Note: the PDK is modified. The flow below ran on IHP SG13G2 with a modified .lib file, in which the cells' delays, pin capacitances and power were randomly rescaled. The results are therefore not those of the original IHP SG13G2. The other PDK files (.lef, .gds, wire RC) are unchanged.

==> src/rtl/game_pkg.sv <==
// Shared button types, bit map and default timing for the game/pixel pipeline.
package game_pkg;

    typedef enum logic [1:0] {
        IDLE         = 2'd0,
        PRESS_WAIT   = 2'd1,
        HELD         = 2'd2,
        RELEASE_WAIT = 2'd3
    } btn_state_e;

    localparam int BTN_C = 0;
    localparam int BTN_U = 1;
    localparam int BTN_D = 2;
    localparam int BTN_R = 3;
    localparam int BTN_L = 4;

    // 36 MHz pixel clock: 10 ms debounce, 0.5 s first repeat, 0.1 s repeat period
    localparam int DEF_N_BTN           = 5;
    localparam int DEF_DEBOUNCE_CYCLES = 360000;
    localparam int DEF_REPEAT_DELAY    = 18000000;
    localparam int DEF_REPEAT_PERIOD   = 3600000;

endpackage

==> src/rtl/button_channel.sv <==
// One button: 2-flop synchroniser, debounce FSM and auto-repeat; strobes are registered.
// Press/level rise DEBOUNCE_CYCLES+3 edges after the raw change is first sampled.
module button_channel
    import game_pkg::*;
#(
    parameter bit ACTIVE_LOW      = 1'b1,
    parameter int DEBOUNCE_CYCLES = DEF_DEBOUNCE_CYCLES,
    parameter bit REPEAT_EN       = 1'b1,
    parameter int REPEAT_DELAY    = DEF_REPEAT_DELAY,
    parameter int REPEAT_PERIOD   = DEF_REPEAT_PERIOD
) (
    input  logic pixel_clk,
    input  logic rst_n,
    input  logic btn_raw,
    output logic btn_level,
    output logic btn_press,
    output logic btn_release,
    output logic btn_repeat
);

    localparam int CNT_W  = $clog2(DEBOUNCE_CYCLES);
    localparam int RCNT_W = $clog2(REPEAT_DELAY + 2);
    localparam int PCNT_W = (REPEAT_PERIOD > 1) ? $clog2(REPEAT_PERIOD) : 1;

    localparam logic [CNT_W-1:0]  CNT_LAST  = CNT_W'(DEBOUNCE_CYCLES - 1);
    localparam logic [RCNT_W-1:0] RCNT_FIRE = RCNT_W'(REPEAT_DELAY);
    localparam logic [RCNT_W-1:0] RCNT_SAT  = RCNT_W'(REPEAT_DELAY + 1);
    localparam logic [PCNT_W-1:0] PCNT_LAST = PCNT_W'(REPEAT_PERIOD - 1);

    logic              sync1;
    logic              sync2;
    logic              s;
    btn_state_e        state;
    logic [CNT_W-1:0]  cnt;
    logic [RCNT_W-1:0] rcnt;
    logic [PCNT_W-1:0] pcnt;

    always_ff @(posedge pixel_clk or negedge rst_n) begin
        if (!rst_n) begin
            sync1 <= ACTIVE_LOW;
            sync2 <= ACTIVE_LOW;
        end else begin
            sync1 <= btn_raw;
            sync2 <= sync1;
        end
    end

    assign s = sync2 ^ ACTIVE_LOW;

    always_ff @(posedge pixel_clk or negedge rst_n) begin
        if (!rst_n) begin
            state       <= IDLE;
            cnt         <= '0;
            rcnt        <= '0;
            pcnt        <= '0;
            btn_level   <= 1'b0;
            btn_press   <= 1'b0;
            btn_release <= 1'b0;
            btn_repeat  <= 1'b0;
        end else begin
            btn_press   <= 1'b0;
            btn_release <= 1'b0;
            btn_repeat  <= 1'b0;
            case (state)
                IDLE: begin
                    if (s) begin
                        state <= PRESS_WAIT;
                        cnt   <= '0;
                    end
                end
                PRESS_WAIT: begin
                    if (!s) begin
                        state <= IDLE;
                    end else if (cnt == CNT_LAST) begin
                        state      <= HELD;
                        btn_level  <= 1'b1;
                        btn_press  <= 1'b1;
                        btn_repeat <= 1'b1;
                        rcnt       <= '0;
                        pcnt       <= '0;
                    end else begin
                        cnt <= cnt + 1'b1;
                    end
                end
                HELD: begin
                    if (!s) begin
                        state <= RELEASE_WAIT;
                        cnt   <= '0;
                    end else if (REPEAT_EN) begin
                        // rcnt parks at DELAY+1 once the first repeat fires; pcnt paces the rest
                        if (rcnt == RCNT_FIRE) begin
                            btn_repeat <= 1'b1;
                            rcnt       <= RCNT_SAT;
                            pcnt       <= '0;
                        end else if (rcnt == RCNT_SAT) begin
                            if (pcnt == PCNT_LAST) begin
                                btn_repeat <= 1'b1;
                                pcnt       <= '0;
                            end else begin
                                pcnt <= pcnt + 1'b1;
                            end
                        end else begin
                            rcnt <= rcnt + 1'b1;
                        end
                    end
                end
                RELEASE_WAIT: begin
                    if (s) begin
                        state <= HELD;
                    end else if (cnt == CNT_LAST) begin
                        state       <= IDLE;
                        btn_level   <= 1'b0;
                        btn_release <= 1'b1;
                    end else begin
                        cnt <= cnt + 1'b1;
                    end
                end
                default: state <= IDLE;
            endcase
        end
    end

endmodule

==> src/rtl/button_conditioner.sv <==
// Synchronises, debounces and auto-repeats N_BTN independent push-buttons (bit 0=c,1=u,2=d,3=r,4=l).
// Latency DEBOUNCE_CYCLES+3 edges per change; no backpressure, strobes are single-cycle.
module button_conditioner
    import game_pkg::*;
#(
    parameter int N_BTN           = DEF_N_BTN,
    parameter bit ACTIVE_LOW      = 1'b1,
    parameter int DEBOUNCE_CYCLES = DEF_DEBOUNCE_CYCLES,
    parameter bit REPEAT_EN       = 1'b1,
    parameter int REPEAT_DELAY    = DEF_REPEAT_DELAY,
    parameter int REPEAT_PERIOD   = DEF_REPEAT_PERIOD
) (
    input  logic             pixel_clk,
    input  logic             rst_n,
    input  logic [N_BTN-1:0] btn_raw,
    output logic [N_BTN-1:0] btn_level,
    output logic [N_BTN-1:0] btn_press,
    output logic [N_BTN-1:0] btn_release,
    output logic [N_BTN-1:0] btn_repeat
);

    for (genvar i = 0; i < N_BTN; i++) begin : g_chan
        button_channel #(
            .ACTIVE_LOW      (ACTIVE_LOW),
            .DEBOUNCE_CYCLES (DEBOUNCE_CYCLES),
            .REPEAT_EN       (REPEAT_EN),
            .REPEAT_DELAY    (REPEAT_DELAY),
            .REPEAT_PERIOD   (REPEAT_PERIOD)
        ) u_chan (
            .pixel_clk   (pixel_clk),
            .rst_n       (rst_n),
            .btn_raw     (btn_raw[i]),
            .btn_level   (btn_level[i]),
            .btn_press   (btn_press[i]),
            .btn_release (btn_release[i]),
            .btn_repeat  (btn_repeat[i])
        );
    end

endmodule

==> config.mk <==
export PLATFORM = ihp-sg13g2
export DESIGN_NAME = button_conditioner
export DESIGN_NICKNAME = d
export VERILOG_FILES = /design/src/rtl/game_pkg.sv /design/src/rtl/button_channel.sv /design/src/rtl/button_conditioner.sv
export SDC_FILE = /design/constraint.sdc
export NUM_CORES = 1
export LEC_CHECK = 0
export BUFFER_PORTS_ARGS = -buffer_cell sg13g2_buf_2
export CAP_MARGIN = 20
export CORE_MARGIN = 20
export CORE_UTILIZATION = 25
export CTS_BUF_LIST = sg13g2_buf_4
export DETAILED_ROUTE_END_ITERATION = 8
export HOLD_SLACK_MARGIN = 0.08
export LIB_FILES = /design/modified/sg13g2_stdcell_typ_1p20V_25C.lib
export MAX_ROUTING_LAYER = Metal4
export SKIP_CTS_REPAIR_TIMING = 1
export SYNTH_ARGS = -nofsm -noshare
export SYNTH_HDL_FRONTEND = slang
export SYNTH_SLANG_ARGS = --single-unit
==> constraint.sdc <==
create_clock -name pixel_clk -period 3.9 [get_ports pixel_clk]
set_clock_uncertainty 0.1 [all_clocks]
set_input_delay 0.195 -clock pixel_clk [delete_from_list [all_inputs] [get_ports pixel_clk]]
set_output_delay 0.195 -clock pixel_clk [all_outputs]
set_load 0.02 [all_outputs]
==> ihp-sg13g2_excerpts/config.mk <==
# Some lines of ihp-sg13g2/config.mk
# The design's config.mk overrides what is set with ?=.
export DONT_USE_CELLS += \
sg13g2_lgcp_1 \
sg13g2_sighold \
sg13g2_slgcp_1 \
sg13g2_dfrbp_2
export CORE_MARGIN ?= 17.5
export PLACE_DENSITY ?= 0.65
export MIN_ROUTING_LAYER    ?= Metal2
export MAX_ROUTING_LAYER    ?= Metal5
==> ihp-sg13g2_excerpts/tech.lef <==
# Some lines of ihp-sg13g2/lef/sg13g2_tech.lef
LAYER Metal2
  TYPE ROUTING ;
  DIRECTION VERTICAL ;
  PITCH 0.48 ;
  WIDTH 0.20 ;
END Metal2
LAYER Metal3
  TYPE ROUTING ;
  DIRECTION HORIZONTAL ;
  PITCH 0.42 ;
  WIDTH 0.20 ;
END Metal3
LAYER Metal4
  TYPE ROUTING ;
  DIRECTION VERTICAL ;
  PITCH 0.48 ;
  WIDTH 0.20 ;
END Metal4
LAYER Metal5
  TYPE ROUTING ;
  DIRECTION HORIZONTAL ;
  PITCH 0.42 ;
  WIDTH 0.20 ;
END Metal5
# Some lines of ihp-sg13g2/lef/sg13g2_stdcell.lef
SITE CoreSite
  CLASS CORE ;
  SIZE 0.48 BY 3.78 ;
END CoreSite
==> ihp-sg13g2_excerpts/setRC.tcl <==
# Some lines of ihp-sg13g2/setRC.tcl
# kohm/um and pF/um, for estimates until the routed wires are extracted.
set_layer_rc -layer Metal2 -resistance 2.53519E-03 -capacitance 1.69121E-04
set_layer_rc -layer Metal3 -resistance 1.54329E-03 -capacitance 1.82832E-04
set_layer_rc -layer Metal4 -resistance 6.31424E-04 -capacitance 1.66454E-04
set_layer_rc -layer Metal5 -resistance 6.84051E-04 -capacitance 8.57431E-05
set_wire_rc -signal -resistance 2.07259E-03 -capacitance 1.73072E-04
set_wire_rc -clock -resistance 2.48603E-03 -capacitance 1.44812E-04
==> ihp-sg13g2_excerpts/modified/cells.lib <==
/* Modified .lib (not the original IHP SG13G2 values) */
/* Excerpt of the modified library that the flow read. Cells: for some kinds of gate, the type with
   the most total area after synthesis of the first run. It also covers part of the worst setup path
   after layout of the first run. Some of that path's arcs have their delay table, with only the
   index points near the path's slews and loads. Where several tables fit an arc's edges, the
   slowest sets its delay; tables that set no delay on this path are left out. The other tables are
   samples, cut to their first index points. Other cells, attributes and tables are omitted. */
/* /design/modified/sg13g2_stdcell_typ_1p20V_25C.lib (modified) */
library (sg13g2_stdcell_typ_1p20V_25C) {
  delay_model : table_lookup;
  capacitive_load_unit (1,pf);
  leakage_power_unit : "1pW";
  time_unit : "1ns";
  voltage_unit : "1V";
  input_threshold_pct_fall : 50;
  input_threshold_pct_rise : 50;
  nom_voltage : 1.2;
  output_threshold_pct_fall : 50;
  output_threshold_pct_rise : 50;
  slew_lower_threshold_pct_fall : 20;
  slew_lower_threshold_pct_rise : 20;
  slew_upper_threshold_pct_fall : 80;
  slew_upper_threshold_pct_rise : 80;
  power_lut_template (POWER_7x7ds1) {
    variable_1 : input_transition_time;
    variable_2 : total_output_net_capacitance;
  }
  lu_table_template (TIMING_DELAY_7x7ds1) {
    variable_1 : input_net_transition;
    variable_2 : total_output_net_capacitance;
  }
  power_lut_template (passive_POWER_7x1ds1) {
    variable_1 : input_transition_time;
  }
  cell (sg13g2_a21oi_1) {
    area : 9.072;
    cell_leakage_power : 117.911;
    pin (Y) {
      direction : "output";
      function : "!((A1*A2)+B1)";
      timing () {
        related_pin : "A1";
        timing_sense : negative_unate;
        timing_type : combinational;
        cell_rise (TIMING_DELAY_7x7ds1) {
          index_1 ("0.0186, 0.0966");
          index_2 ("0.001, 0.0234, 0.039");
          values ( \
            "0.0426883, 0.16262, 0.24455", \
            "0.0661095, 0.192157, 0.274473" \
          );
        }
      }
    }
    pin (A1) {
      direction : "input";
      capacitance : 0.00370712;
    }
    pin (A2) {
      direction : "input";
      capacitance : 0.00375087;
    }
    pin (B1) {
      direction : "input";
      capacitance : 0.0035403;
    }
  }
  cell (sg13g2_and4_1) {
    area : 14.5152;
    cell_leakage_power : 202.039;
    pin (X) {
      direction : "output";
      function : "(A*B*C*D)";
      timing () {
        related_pin : "C";
        timing_sense : positive_unate;
        timing_type : combinational;
        cell_rise (TIMING_DELAY_7x7ds1) {
          index_1 ("0.0186, 0.0966");
          index_2 ("0.0234, 0.039");
          values ( \
            "0.207947, 0.250811", \
            "0.235115, 0.278282" \
          );
        }
      }
    }
    pin (A) {
      direction : "input";
      capacitance : 0.00215649;
    }
    pin (B) {
      direction : "input";
      capacitance : 0.00227117;
    }
    pin (C) {
      direction : "input";
      capacitance : 0.00226698;
    }
    pin (D) {
      direction : "input";
      capacitance : 0.00227423;
    }
  }
  cell (sg13g2_buf_1) {
    area : 7.2576;
    cell_leakage_power : 159.96;
    pin (X) {
      direction : "output";
      function : "A";
      timing () {
        related_pin : "A";
        timing_sense : positive_unate;
        timing_type : combinational;
        cell_rise (TIMING_DELAY_7x7ds1) {
          index_1 ("0.0966, 0.174, 0.3294, 0.6408, 1.263");
          index_2 ("0.0234, 0.039, 0.0648, 0.108");
          values ( \
            "0.13729, 0.177445, 0.243515, 0.354222", \
            "0.157117, 0.197196, 0.263377, 0.373936", \
            "0.186488, 0.226491, 0.292373, 0.402803", \
            "0.229087, 0.268748, 0.334546, 0.444565", \
            "0.289958, 0.329547, 0.39482, 0.504988" \
          );
        }
      }
    }
    pin (A) {
      direction : "input";
      capacitance : 0.00248973;
    }
  }
  cell (sg13g2_dfrbpq_1) {
    area : 48.9888;
    cell_leakage_power : 408.413;
    pin (Q) {
      direction : "output";
      function : "IQ";
      timing () {
        related_pin : "CLK";
        timing_sense : non_unate;
        timing_type : rising_edge;
        cell_rise (TIMING_DELAY_7x7ds1) {
          index_1 ("0.0186, 0.0966");
          index_2 ("0.001, 0.0234, 0.039");
          values ( \
            "0.148496, 0.210478, 0.251628", \
            "0.184189, 0.246717, 0.287977" \
          );
        }
      }
    }
    pin (CLK) {
      direction : "input";
      capacitance : 0.00249271;
      internal_power () {
        rise_power (passive_POWER_7x1ds1) {
          index_1 ("0.0186, 0.0966");
          values ( \
            "0.0104945, 0.0101275" \
          );
        }
      }
    }
    pin (D) {
      direction : "input";
      capacitance : 0.00127766;
    }
    pin (RESET_B) {
      direction : "input";
      capacitance : 0.00457799;
    }
    ff (IQ,IQN) {
      clear : "RESET_B'";
      clocked_on : "CLK";
      next_state : "D";
    }
  }
  cell (sg13g2_inv_1) {
    area : 5.4432;
    cell_leakage_power : 76.2339;
    pin (Y) {
      direction : "output";
      function : "!(A)";
      timing () {
        related_pin : "A";
        timing_sense : negative_unate;
        timing_type : combinational;
        cell_rise (TIMING_DELAY_7x7ds1) {
          index_1 ("0.0186, 0.0966, 0.174");
          index_2 ("0.001, 0.0234");
          values ( \
            "0.0207703, 0.0857459", \
            "0.0402317, 0.128653", \
            "0.0499539, 0.16264" \
          );
        }
      }
    }
    pin (A) {
      direction : "input";
      capacitance : 0.00295347;
    }
  }
  cell (sg13g2_mux2_1) {
    area : 18.144;
    cell_leakage_power : 394.142;
    pin (X) {
      direction : "output";
      function : "(!S*A0)+(S*A1)";
      timing () {
        related_pin : "A0";
        timing_sense : positive_unate;
        timing_type : combinational;
        cell_rise (TIMING_DELAY_7x7ds1) {
          index_1 ("0.0186, 0.0966, 0.174");
          index_2 ("0.001, 0.0234, 0.039");
          values ( \
            "0.0754296, 0.142855, 0.185236", \
            "0.109336, 0.177079, 0.219553", \
            "0.13241, 0.201005, 0.243615" \
          );
        }
      }
    }
    pin (A0) {
      direction : "input";
      capacitance : 0.00266933;
    }
    pin (A1) {
      direction : "input";
      capacitance : 0.00276923;
    }
    pin (S) {
      direction : "input";
      capacitance : 0.0048483;
    }
  }
  cell (sg13g2_nand4_1) {
    area : 10.8864;
    cell_leakage_power : 117.212;
    pin (Y) {
      direction : "output";
      function : "!(A*B*C*D)";
      timing () {
        related_pin : "B";
        timing_sense : negative_unate;
        timing_type : combinational;
        cell_fall (TIMING_DELAY_7x7ds1) {
          index_1 ("0.0186, 0.0966");
          index_2 ("0.0234, 0.039, 0.0648");
          values ( \
            "0.186898, 0.278649, 0.430428", \
            "0.210919, 0.303119, 0.455467" \
          );
        }
      }
    }
    pin (A) {
      direction : "input";
      capacitance : 0.00272748;
    }
    pin (B) {
      direction : "input";
      capacitance : 0.00285982;
    }
    pin (C) {
      direction : "input";
      capacitance : 0.00287762;
    }
    pin (D) {
      direction : "input";
      capacitance : 0.00284937;
    }
  }
  cell (sg13g2_nor2_1) {
    area : 7.2576;
    cell_leakage_power : 70.485;
    pin (Y) {
      direction : "output";
      function : "!(A+B)";
      timing () {
        related_pin : "B";
        timing_sense : negative_unate;
        timing_type : combinational;
        cell_rise (TIMING_DELAY_7x7ds1) {
          index_1 ("0.0186, 0.0966, 0.174");
          index_2 ("0.001, 0.0234, 0.039");
          values ( \
            "0.0290638, 0.137665, 0.211541", \
            "0.047821, 0.166614, 0.240572", \
            "0.0579528, 0.193888, 0.268902" \
          );
        }
      }
      internal_power () {
        related_pin : "B";
        rise_power (POWER_7x7ds1) {
          index_1 ("0.0186, 0.0966");
          index_2 ("0.001, 0.0234");
          values ( \
            "0.00197527, 0.00234472", \
            "0.0019015, 0.00212074" \
          );
        }
      }
    }
    pin (A) {
      direction : "input";
      capacitance : 0.00319271;
    }
    pin (B) {
      direction : "input";
      capacitance : 0.00306501;
    }
  }
  cell (sg13g2_o21ai_1) {
    area : 9.072;
    cell_leakage_power : 101.312;
    pin (Y) {
      direction : "output";
      function : "!((A1+A2)*B1)";
      timing () {
        related_pin : "B1";
        timing_sense : negative_unate;
        timing_type : combinational;
        when : "(!A1 * A2)";
        cell_rise (TIMING_DELAY_7x7ds1) {
          index_1 ("0.174, 0.3294, 0.6408");
          index_2 ("0.001, 0.0234, 0.039, 0.0648");
          values ( \
            "0.0793906, 0.232982, 0.306389, 0.418784", \
            "0.101927, 0.306802, 0.396154, 0.522163", \
            "0.131797, 0.416893, 0.535511, 0.695062" \
          );
        }
      }
    }
    pin (A1) {
      direction : "input";
      capacitance : 0.00357384;
    }
    pin (A2) {
      direction : "input";
      capacitance : 0.00354104;
    }
    pin (B1) {
      direction : "input";
      capacitance : 0.00340221;
    }
  }
  cell (sg13g2_or2_1) {
    area : 9.072;
    cell_leakage_power : 127.533;
    pin (X) {
      direction : "output";
      function : "(A+B)";
      timing () {
        related_pin : "A";
        timing_sense : positive_unate;
        timing_type : combinational;
        cell_rise (TIMING_DELAY_7x7ds1) {
          index_1 ("0.0186, 0.0966, 0.174");
          index_2 ("0.001, 0.0234");
          values ( \
            "0.0698947, 0.151703", \
            "0.115978, 0.198435", \
            "0.145696, 0.229231" \
          );
        }
      }
    }
    pin (A) {
      direction : "input";
      capacitance : 0.0025675;
    }
    pin (B) {
      direction : "input";
      capacitance : 0.002389;
    }
  }
  cell (sg13g2_xor2_1) {
    area : 14.5152;
    cell_leakage_power : 208.843;
    pin (X) {
      direction : "output";
      function : "(A^B)";
      timing () {
        related_pin : "B";
        timing_sense : positive_unate;
        timing_type : combinational;
        when : "!A";
        cell_fall (TIMING_DELAY_7x7ds1) {
          index_1 ("0.0186, 0.0966, 0.174");
          index_2 ("0.001, 0.0234");
          values ( \
            "0.0680102, 0.119176", \
            "0.0942295, 0.146609", \
            "0.112084, 0.165781" \
          );
        }
      }
      internal_power () {
        related_pin : "B";
        rise_power (POWER_7x7ds1) {
          index_1 ("0.0186, 0.0966");
          index_2 ("0.001, 0.0234, 0.039");
          values ( \
            "0.00682783, 0.00642551, 0.00621752", \
            "0.00615823, 0.00610489, 0.00597051" \
          );
        }
      }
    }
    pin (A) {
      direction : "input";
      capacitance : 0.00540055;
    }
    pin (B) {
      direction : "input";
      capacitance : 0.00482747;
    }
  }
}
# results with the modified .lib
## Yosys cells after proc, flatten, opt, wreduce, memory -nomap -nowiden

Cells that the tools add are included.

- Input bits: 7
- Output and inout bits: 20
- Register bits after elaboration: 370

- Eq/ne operators: 90
- Add/sub/neg operators: 15
- Muxes and demuxes: 205
- Reduce and logical (&&, ||, !) cells: 40

Operators with widths:

| operator | count |
|---|---|
| 2-to-1 mux 22 bit | 30 |
| 2-to-1 mux 25 bit | 25 |
| 2-to-1 mux 19 bit | 25 |
| case mux 19 bit (4 select lines) | 5 |
| equality test 25 bit, second input constant | 10 |
| case mux 25 bit (2 select lines) | 5 |
| case mux 22 bit (2 select lines) | 5 |
| adder 25 x 1 -> 25 bit, second input constant | 5 |
| adder 22 x 1 -> 22 bit, second input constant | 5 |
| equality test 22 bit, second input constant | 5 |
| adder 19 x 1 -> 19 bit, second input constant | 5 |
| equality test 19 bit, second input constant | 5 |
| AND reduction 5 bit | 15 |
| 2-to-1 mux 1 bit | 65 |
| 2-to-1 mux 2 bit | 30 |
| != test 2 x 1 -> 1 bit, second input constant | 20 |
| case mux 2 bit (4 select lines) | 5 |
| AND reduction 4 bit | 10 |
| != test 2 bit, second input constant | 15 |
| != test 3 x 1 -> 1 bit, second input constant | 10 |
| equality test 2 bit, second input constant | 10 |
| case mux 1 bit (2 select lines) | 10 |
| nonzero test 2 bit | 10 |
| != test 3 x 2 -> 1 bit, second input constant | 5 |
| 3 further kinds | 15 |

## Depth between registers and ports, before layout

Gate-level depths: netlist of the first run.

- Depth after elaboration: 6
- Depth in mapped cells: 13

## Hierarchy

A second synthesis of the first run with hierarchy kept.

- Cell total of the unflattened synthesis: 2298
- Area total of the unflattened synthesis: 37239.9 sq um

By module, submodules not included:

| module | sequential area each (sq um) | instances | cells each | area each (sq um) |
|---|---|---|---|---|
| button_channel (g_chan[0].u_chan ...) | 3625.2 | 3 | 469 | 7496.9 |
| button_channel (g_chan[4].u_chan) | 3625.2 | 1 | 454 | 7522.3 |
| button_channel (g_chan[3].u_chan) | 3625.2 | 1 | 437 | 7226.7 |

## Worst setup path before layout of the first run

Ideal clock, no wire load.

- Kind: reg-to-reg
- Start point: register g_chan[4].u_chan.cnt[11]
- End point: register g_chan[4].u_chan.rcnt[23]
- Clock period less this slack: 1.626 ns
- Data arrival time: 1.408 ns
- Cell stages (with the launch flop): 14
- Slack: 2.274 ns
- Required time: 3.682 ns
- Cell sequence: dfrbpq_1 > buf_8 > and4_1 > buf_8 > and4_1 > buf_2 > nand4_1 > buf_4 > o21ai_1 > buf_8 > nand4_1 > buf_4 > or3_1 > a21oi_1

- Word-level cells in the longest chain between the ends: 3

RTL lines:

| what | line | RTL |
|---|---|---|
| from (decl) | button_channel.sv:34 | `logic [CNT_W-1:0] cnt;` |
| from (signal assigned) | button_channel.sv:82 | `cnt <= cnt + 1'b1;` |
| from (signal assigned) | button_channel.sv:115 | `cnt <= cnt + 1'b1;` |
| equality test 19 bit | button_channel.sv:74 | `end else if (cnt == CNT_LAST) begin` |
| != test 2 x 1 -> 1 bit (no source line) | n/a |  |
| AND reduction 5 bit (no source line) | n/a |  |
| to (signal assigned) | button_channel.sv:103 | `rcnt <= rcnt + 1'b1;` |
| to (decl) | button_channel.sv:35 | `logic [RCNT_W-1:0] rcnt;` |

No other way between the ends.
A chain may end at the register's enable or synchronous reset.

## Worst setup path in the final report of the first run

- Start point: register g_chan[4].u_chan.cnt[2]
- End point: register g_chan[4].u_chan.rcnt[8]

Same word-level chain as after synthesis.

## Use of the excerpt's cells after synthesis of the first run

Cells by type:

| cell | count | area (sq um) |
|---|---|---|
| dfrbpq_1 | 370 | 18125.9 |
| nor2_1 | 308 | 2235.3 |
| xor2_1 | 132 | 1916.0 |
| nand4_1 | 129 | 1404.3 |
| buf_1 | 178 | 1291.9 |
| o21ai_1 | 118 | 1070.5 |
| inv_1 | 121 | 658.6 |
| and4_1 | 34 | 493.5 |
| a21oi_1 | 48 | 435.5 |
| or2_1 | 24 | 217.7 |
| mux2_1 | 7 | 127.0 |
| types not in the excerpt (24) | 842 | 8643.0 |
| all cells | 2311 | 36619.2 |

## Worst setup path after layout of the first run, arc by arc

Loads are pin plus wire capacitance. Wire resistance can move a delay away from a plain table lookup.

- Kind: reg-to-reg
- Launch clock arrival: 0.4530 ns

Arc by arc:

| cell | arc | transitions | wire delay to the input (ns) | input transition (ns) | output load (pF) | cell delay (ns) |
|---|---|---|---|---|---|---|
| dfrbpq_1 | CLK->Q | rise->rise | 0.0000 | 0.0433 | 0.0192 | 0.2103 |
| and4_1 | C->X | rise->rise | 0.0002 | 0.0814 | 0.0239 | 0.2310 |
| and2_1 | A->X | rise->rise | 0.0004 | 0.1095 | 0.0192 | 0.1506 |
| nand4_1 | B->Y | rise->fall | 0.0004 | 0.0846 | 0.0344 | 0.2717 |
| o21ai_1 | B1->Y | fall->rise | 0.0008 | 0.2979 | 0.0263 | 0.3076 |
| buf_1 | A->X | rise->rise | 0.0006 | 0.3606 | 0.0291 | 0.2051 |
| buf_1 | A->X | rise->rise | 0.0004 | 0.1162 | 0.0391 | 0.1822 |
| nand4_1 | C->Y | rise->fall | 0.0010 | 0.1515 | 0.0071 | 0.1264 |
| xor2_1 | B->X | fall->fall | 0.0001 | 0.0922 | 0.0036 | 0.0989 |
| nor2_1 | B->Y | fall->rise | 0.0000 | 0.0455 | 0.0029 | 0.0448 |

- Data arrival time: 2.2855 ns
- Required time: 4.1298 ns
- Slack: 1.8443 ns

# results with the modified .lib
==> results.md, run 1 <==
- Status: complete, but fails checks
- Failing checks: fanout limit
- Die Y: 423 um
- Synth Net Count: 2318
- Crit-path max cell delay: 310 ps
- Die area: between 0.15 and 0.2 mm2
- Final ANT Viol Nets: 0
- Crit end category: flip-flop
- Synthesized area per cell: between 15 and 20 um2
- CTS sink cnt: 370
- Gr ovfl total: 0
- Leading cell type in the layout, fill and taps excluded: dfrbpq_1
- Tmin final: 2060 ps
- Worst-Skew Late Latency: 450 ps
- Setup tns final: 0 ps
- Worst-path fanout max: 8
- Die Wd: between 400 and 500 um
- Initial antenna violation count: 0
- Clk root buf: buf_4
- Placed Area: approximately 0.035 mm2
- Antenna fix cells: 0
- Starting Density: between 20% and 30%
- Fin worst setup slack: roughly 1800 ps
- Final nets: 2271
- CP cell instances: and4_1 -> and2_1 -> nand4_1 -> o21ai_1 -> buf_1 -> buf_1 -> nand4_1 -> xor2_1 -> nor2_1
- Final hold violation count: 0
- Vias in the first global route: around 15000
- Vias per inst: between 6 and 7
- Top-Level Pins: 27
- Slowest stage cell on the critical path: o21ai_1
- Design Area, Final: roughly 0.037 mm2
- Unrepaired setup endpoints after global routing: false
- CORE AREA: approximately 0.14 mm2
- Seq cells post-synth: 370
- Max Fclk: ~490 MHz
- Tap Count: 0
- HPWL after DPL: about 38 mm
- Period utilization: around 53%
- Metal2 wire length: between 20 and 30 mm
- Place WS: roughly 1900 ps
- Mapped Area: 0.0366 mm2
- Routed wire per std cell: ~23 um
- Clk slew on worst S/H paths: roughly 40 ps
- Hold Path Class: reg2reg
- Cells after synthesis: roughly 2300
- Final setup fails: 0
- CTS Buffer Depth: 3
- Synth Warn #: 1
- Startpoint Class: flip-flop
- WL Metal3: between 20 and 30 mm
- Rows: 100
- Max-fanout violation count: 1
- Leak: a little over 9 uW
- DRC errors left: 0
- Htree depth: 4
- Total power: 6760 uW
- Rel. slew slack: 78.4%
- Power Density: between 150 and 200 mW/mm2
- Library cells used by synthesis: 35
- Largest net degree at the start of global routing: 17
- CP required: between 4000 and 5000 ps
- Most frequent cells in the layout: 370 x dfrbpq_1, 308 x nor2_1, 148 x nand2_1, 144 x inv_1, 132 x xor2_1
- Vias: about 15000
- Max cap viols: 0
- Crit path DAT: 2290 ps
- Routed wl Metal4: 711 um
- Setup CP Type: reg2reg
- Peak supply drop: 5510 uV
- Seq/Total Area, Yosys: between 40% and 50%
- Worst Max-Slew Pin Slew: 543 ps
- Share of cells above drive strength 1: under 10%
- Largest delay contributor family on the critical path: simple AND/OR/NAND/NOR gates
- Initial DRC Count: approximately 580
- All-layer global routing usage: around 5.4%
- Max-slew violation count: 0
- TritonCTS buffer count: 76
- Synthesis-to-layout area growth: 0.540%
- Buffers & Inverters on Critical Path: 2
- Gpl congestion: 0.566
- Total wire length: about 54 mm
- Port Buffers: 26
- First drt pass iteration count: 4
- CTS tree: done
- First-pass GRT wire length: just under 90 mm
==> power by group <==
part / switching (uW) / internal [uW]
clock network: 912 / 738
registers: 33.0 / 4920
logic: 105 / 44.8
==> sequential cells by signal, summed over array words and instances (netlist names) <==
name	count
g_chan.u_chan.rcnt	125
g_chan.u_chan.pcnt	110
g_chan.u_chan.cnt	95
g_chan.u_chan.state	10
g_chan.u_chan.btn_level	5
g_chan.u_chan.btn_press	5
g_chan.u_chan.btn_release	5
g_chan.u_chan.btn_repeat	5
g_chan.u_chan.sync1	5
g_chan.u_chan.sync2	5
==> area by class of cell <==
| type | count | area (um2) |
|---|---|---|
| fill | 9855 | 108000 |
| sequential | 370 | 18100 |
| clock inverter | 36 | 220 |
| timing repair buffer | 169 | 1380 |
| clock buffer | 81 | 1180 |
| inverter | 122 | 666 |
| multi-input combinational | 1525 | 15200 |
==> synthesized netlist by cell type (all sizes together) <==
library cell / number / share of area [%]
a21o: 14 / 0.49
a21oi: 50 / 1.3
a221oi: 5 / 0.20
a22oi: 22 / 0.65
and2: 52 / 1.3
and3: 22 / 0.76
and4: 34 / 1.3
buf: 294 / 7.0
dfrbpq: 370 / 49
inv: 122 / 1.8
mux2: 7 / 0.35
nand2: 148 / 2.9
nand2b: 35 / 0.87
nand3: 120 / 3.0
nand3b: 15 / 0.52
nand4: 129 / 3.8
nor2: 309 / 6.1
nor2b: 34 / 0.84
nor3: 87 / 2.2
nor4: 50 / 1.6
o21ai: 118 / 2.9
or2: 24 / 0.59
or3: 11 / 0.38
or4: 8 / 0.32
xnor2: 99 / 3.9
xor2: 132 / 5.2
==> final timing paths <==
| kind | end | start | slack [ps] | cells after the start |
|---|---|---|---|---|
| worst min register to register | g_chan[2].u_chan.sync2 | g_chan[2].u_chan.sync1 | 90 | 0 |
| max in group asynchronous | g_chan[0].u_chan.pcnt[15] | rst_n | 2380 | 7 |
| min in group asynchronous | g_chan[3].u_chan.pcnt[0] | rst_n | 380 | 3 |
| worst max register to register | g_chan[4].u_chan.rcnt[8] | g_chan[4].u_chan.cnt[2] | 1840 | 9 |
| worst min-delay path | g_chan[2].u_chan.sync2 | g_chan[2].u_chan.sync1 | 90 | 0 |
| worst max-delay path | g_chan[4].u_chan.rcnt[8] | g_chan[4].u_chan.cnt[2] | 1840 | 9 |
==> kinds of logic (layout without fill, tap and decap cells) <==
group / count (synthesis) / after routing / synth area share (%)
multiplexers: 7 / 7 / 0.347
flip-flops: 370 / 370 / 49.5
AND/OR/NAND/NOR: 1078 / 1078 / 26.6
AO/OA/AOI/OAI: 209 / 209 / 5.53
XOR/XNOR: 231 / 231 / 9.16
buffers and inverters: 416 / 408 / 8.86
==> metal layers <==
layer,track usage [%],vias to the layer above,share of wire (%)
Metal5,-,-,0
Metal2,9.10,6549,52
Metal4,0.0187,0,1.3
Metal1,-,7842,-
Metal3,6.84,136,47
==> through the flow <==
step	std cells	utilization, %	hold WS, ps
after global placement	2174	24.4	75.2
after floorplan	2311	-	73.7
after global routing	2303	25.5	90.2
final	2303	25.5	85.3
after detailed placement	2174	24.4	74.3
after CTS	2291	25.3	-317
Power figures use the tool's default switching activity.
==> run 2: changes to the inputs <==
==> constraint.sdc (replaced) <==
create_clock -name pixel_clk -period 1.81 [get_ports pixel_clk]
set_clock_uncertainty 0.1 [all_clocks]
set_input_delay 0.0905 -clock pixel_clk [delete_from_list [all_inputs] [get_ports pixel_clk]]
set_output_delay 0.0905 -clock pixel_clk [all_outputs]
set_load 0.02 [all_outputs]
# results with the modified .lib
==> results.md, run 2 (same netlist as run 1, synthesis figures left out) <==
- Status: complete, but fails checks
- Failing checks: fanout limit
- Buffers & Inverters on Critical Path: 2
- Power Density: just under 400 mW/mm2
- Final nets: approximately 2300
- Final setup fails: 0
- Setup tns final: 0 ps
- Crit end category: flip-flop
- Initial antenna violation count: 0
- Gpl congestion: around 0.57
- Design Area, Final: 0.0373 mm2
- Max reg flops: approximately 130
- Top reg by flops: g_chan.u_chan.rcnt
- CTS Buffer Depth: 3
- Setup CP Type: reg2reg
- Placed Area: 0.0357 mm2
- Startpoint Class: flip-flop
- Max Fclk: 591 MHz
- Routed wire per std cell: roughly 23 um
- Final Instance Count excl. Fillers: ~2400
- CP cell instances: and4_1 -> and4_1 -> nand4_1 -> o21ai_1 -> buf_1 -> buf_1 -> nand2_1 -> o21ai_1 -> a21oi_1
- Period utilization: between 90 and 100%
- Share of cells above drive strength 1: 6.11%
- Worst Max-Slew Pin Slew: about 370 ps
- Hold Path Class: reg2reg
- Max-slew violation count: 0
- Gr ovfl total: 0
- Synthesis-to-layout area growth: 1.84%
- Clk slew on worst S/H paths: 40 ps
- Peak supply drop: 4330 uV
- Worst-path fanout max: 7
- Vias in the first global route: 15358
- Vias per inst: between 6 and 7
- CTS sink cnt: 370
- Crit-path max cell delay: roughly 210 ps
- CP required: about 2000 ps
- All-layer global routing usage: roughly 5.5%
- Die area: about 0.18 mm2
- Max cap viols: 0
- Starting Density: roughly 25%
- Largest delay contributor family on the critical path: simple AND/OR/NAND/NOR gates
- Tmin final: roughly 1700 ps
- First drt pass iteration count: 4
- Rows: 100
- TritonCTS buffer count: 76
- # fillers: between 9000 and 10000
- Unrepaired setup endpoints after global routing: false
- Tap Count: 0
- Crit path DAT: approximately 1900 ps
- Top-Level Pins: 27
- Leak: between 9 and 10 uW
- Most frequent cells in the layout: 369 x dfrbpq_1, 308 x nor2_1, 173 x buf_1, 148 x nand2_1, 146 x inv_1
- Clk root buf: buf_4
- CTS tree: done
- Die Wd: 423 um
- DRC errors left: 0
- Die Y: approximately 420 um
- HPWL after DPL: about 39 mm
- Initial DRC Count: roughly 500
- CORE AREA: ~0.14 mm2
- Final hold violation count: 0
- Largest net degree at the start of global routing: 17
- Htree depth: 4
- Worst Reg-to-Reg Cells: 9
- Total wire length: about 54 mm
- Antenna fix cells: 0
- Hold depth: 0
- Top flop regs: g_chan.u_chan.rcnt x125, g_chan.u_chan.pcnt x110, g_chan.u_chan.cnt x95
- Placed cell count: between 2000 and 2500
- First-pass GRT wire length: a little over 90 mm
- Worst-Skew Late Latency: ~430 ps
- Max-fanout violation count: 1
- Levels on crit path: 9
- Worst R2R Setup Slack: between 100 and 150 ps
- Vias: 14670
- Port Buffers: 26
- Leading cell type in the layout, fill and taps excluded: dfrbpq_1
- Rel. slew slack: a little under nine tenths
- Final ANT Viol Nets: 0
- Slowest stage cell on the critical path: dfrbpq_1
==> run 2: cell count changes in the layout (fill, tap and decap cells not counted), sizes merged <==
cell and delta:
inv -6, dlygate4sd3 -1, buf +61
==> run 2: path summary, 6_finish.rpt <==
kind	startpoint	end
worst max register to register	g_chan[4].u_chan.cnt[12]	g_chan[4].u_chan.rcnt[9]
worst max-delay path	g_chan[4].u_chan.cnt[12]	g_chan[4].u_chan.rcnt[9]
worst min-delay path	g_chan[4].u_chan.sync1	g_chan[4].u_chan.sync2
min in group asynchronous	rst_n	g_chan[1].u_chan.pcnt[1]
max in group asynchronous	rst_n	g_chan[3].u_chan.rcnt[3]
worst min register to register	g_chan[4].u_chan.sync1	g_chan[4].u_chan.sync2
==> run 2: layout make-up <==
cell class | instances | area [um2] | share of cell area, %
Clock inverter | 30 | 172 | 0.462
Inverter | 122 | 666 | 1.79
Multi-Input combinational cell | 1525 | 15200 | 40.9
Timing Repair Buffer | 229 | 1900 | 5.10
Clock buffer | 81 | 1180 | 3.15
Sequential cell | 370 | 18100 | 48.6
==> run 2: worst register-to-register path: cells and delay by family (launching register included) <==
| kind | cells | stage delay, ps |
|---|---|---|
| compound gates | 3 | 350 |
| simple gates | 4 | 610 |
| flops | 1 | 210 |
| buf+inv | 2 | 300 |
==> run 2: per-stage QoR <==
step                power (uW)  util, %  setup WS [ps]  hold WS [ps]
floorplan                11000        -            184          39.4
global placement         11100     24.7            139          74.7
detailed placement       11100     24.7           90.4          75.6
CTS                      14600     25.6           65.2          -369
global route             15000     25.8           3.53          92.7
finish                   14500     25.8            117          86.1
==> run 2: report_power, final <==
group | internal, uW | total, uW | switching (uW)
clock | 1570 | 3510 | 1930
sequential | 10600 | 10700 | 73.1
combinational | 106 | 335 | 229
total | 12300 | 14500 | 2230
==> run 2: layer usage <==
metal / part of all wire (%) / GRT usage, % / wire length (um)
Metal3: 47 / 7.06 / 25800
Metal5: 0 / - / 0
Metal2: 52 / 8.94 / 28100
Metal4: 0.90 / 0 / 491
==> run 3: changes to the inputs <==
==> constraint.sdc (replaced) <==
create_clock -name pixel_clk -period 1.81 [get_ports pixel_clk]
set_clock_uncertainty 0.1 [all_clocks]
set_input_delay 0.181 -clock pixel_clk [delete_from_list [all_inputs] [get_ports pixel_clk]]
set_output_delay 0.181 -clock pixel_clk [all_outputs]
set_load 0.02 [all_outputs]
# results with the modified .lib
==> results.md, run 3 (same netlist as run 1, synthesis figures left out) <==
- Max cap viols: 0
- CTS sink cnt: between 300 and 400
- First drt pass iteration count: 5
- Max-fanout violation count: 1
- R2R Path Start: g_chan[4].u_chan.cnt[11]
- Worst R2R End: g_chan[4].u_chan.rcnt[9]
- Setup CP Type: reg2reg
- Worst Hold Endpoint: g_chan[4].u_chan.sync2
- Worst Max-Slew Pin Slew: around 400 ps
- Leading cell type in the layout, fill and taps excluded: dfrbpq_1
- Routed wire per std cell: about 23 um
- Die Y: 423 um
- Gr ovfl total: 0
- # fillers: slightly below 10000
- Synthesis-to-layout area growth: 2.09%
- Worst Reg-to-Reg Cells: 9
- TritonCTS buffer count: between 70 and 80
- Final nets: between 2000 and 2500
- Slowest stage cell on the critical path: dfrbpq_1
- Power Density: roughly 400 mW/mm2
- Unrepaired setup endpoints after global routing: true
- Total wire length: about 54 mm
- Crit-path max cell delay: between 200 and 250 ps
- Top-Level Pins: 27
- Max-slew violation count: 0
- Most frequent cells in the layout: 370 x dfrbpq_1, 308 x nor2_1, 173 x buf_1, 148 x nand2_1, 140 x inv_1
- Place WS: between 100 and 150 ps
- Leak: slightly above 9 uW
- Largest net degree at the start of global routing: 17
- Crit path DAT: ~1900 ps
- Top flop regs: g_chan.u_chan.rcnt x125, g_chan.u_chan.pcnt x110, g_chan.u_chan.cnt x95
- Placed Area: between 0.03 and 0.04 mm2
- Die area: 0.179 mm2
- Htree depth: 4
- Design Area, Final: 0.0374 mm2
- Period utilization: approximately 90%
- First-pass GRT wire length: 90.1 mm
- Worst-Skew Late Latency: about 430 ps
- WHS: 86.1 ps
- Top reg by flops: g_chan.u_chan.rcnt
- Status: complete, but fails checks
- Hold depth: 0
- Crit end category: flip-flop
- Port Buffers: 26
- Hold Path Class: reg2reg
- Die Wd: approximately 420 um
- Vias in the first global route: between 15000 and 20000
- Max reg flops: 125
- Fin worst setup slack: ~160 ps
- HPWL after DPL: 39.0 mm
- Share of cells above drive strength 1: about 6.8%
- Failing checks: fanout limit
- CP required: between 2000 and 2500 ps
- Starting Density: ~25%
- Clk root buf: buf_4
- Worst Hold Launch: g_chan[4].u_chan.sync1
- Initial DRC Count: just under 600
- CP cell instances: and4_1 -> and4_1 -> nand4_1 -> o21ai_1 -> buf_1 -> buf_1 -> nand2_1 -> o21ai_1 -> a21oi_1
- CTS Buffer Depth: 3
- Gpl congestion: roughly 0.57
- Final setup fails: 0
- CORE AREA: 0.145 mm2
- Final hold violation count: 0
- Clk slew on worst S/H paths: 40 ps
- Peak supply drop: approximately 5000 uV
- All-layer global routing usage: 5.43%
- DRC errors left: 0
- CTS tree: done
- Vias: 14733
- Initial antenna violation count: 0
- Vias per inst: approximately 6.2
- Max Fclk: ~610 MHz
- Rel. slew slack: 84.0%
- Tmin final: 1650 ps
- Worst-path fanout max: 7
- Worst R2R Setup Slack: between 150 and 200 ps
- Startpoint Class: flip-flop
- Antenna fix cells: 0
- Rows: 100
- Final ANT Viol Nets: 0
- Tap Count: 0
==> run 3: cell types whose count changed in the layout (fill, tap and decap cells not counted) <==
cell and delta:
inv_1 -6, a21oi_1 -1, a21oi_2 +1, dfrbpq_2 -1
inv_4 +1, buf_2 +1, inv_2 +14, dfrbpq_1 +1
==> run 3: final cells by class <==
type	count	area [um2]	area share, %
Multi-Input combinational cell	1525	15300	40.8
Sequential cell	370	18100	48.5
Clock inverter	39	252	0.675
Timing Repair Buffer	230	1910	5.12
Inverter	122	666	1.78
Clock buffer	81	1180	3.14
==> run 3: layer usage <==
| metal | up-vias | wire length (um) | track usage, % |
|---|---|---|---|
| Metal4 | 0 | 338 | 0 |
| Metal5 | - | 0 | - |
| Metal2 | 6653 | 27800 | 9.02 |
| Metal3 | 103 | 25500 | 6.92 |
| Metal1 | 7977 | - | - |
==> run 3: stage by stage <==
stage,cells,util [%],TNS (ps),power [uW]
6_report,2367,25.9,0,14600
5_1_grt,2367,25.9,-3.31,15100
4_1_cts,2351,25.7,0,14700
3_5_place_dp,2231,24.7,0,11100
3_3_place_gp,2231,24.7,0,11100
2_1_floorplan,2311,-,0,11000
==> run 3: worst max-delay path: cells and delay by family, from the launching register on <==
family / cells / cell delay, ps
buf+inv: 2 / 310
compound gates: 3 / 320
simple gates: 4 / 580
flops: 1 / 210
==> run 3: worst max path at each step <==
stage,depth (start not counted),slack (ps),endpoint,from
after floorplan,13,180,g_chan[4].u_chan.rcnt[23],g_chan[4].u_chan.cnt[11]
after global placement,8,150,g_chan[2].u_chan.pcnt[8],g_chan[2].u_chan.rcnt[9]
after detailed placement,8,130,g_chan[2].u_chan.pcnt[8],g_chan[2].u_chan.rcnt[9]
after CTS,8,90,g_chan[2].u_chan.pcnt[14],g_chan[2].u_chan.cnt[2]
after global routing,8,-3,g_chan[2].u_chan.pcnt[8],g_chan[2].u_chan.rcnt[9]
final,9,160,g_chan[4].u_chan.rcnt[9],g_chan[4].u_chan.cnt[11]
==> run 3: power breakdown <==
group          internal (uW)  switching (uW)
registers              10600            74.5
logic                    105             225
clock network           1600            1970
total                  12300            2270
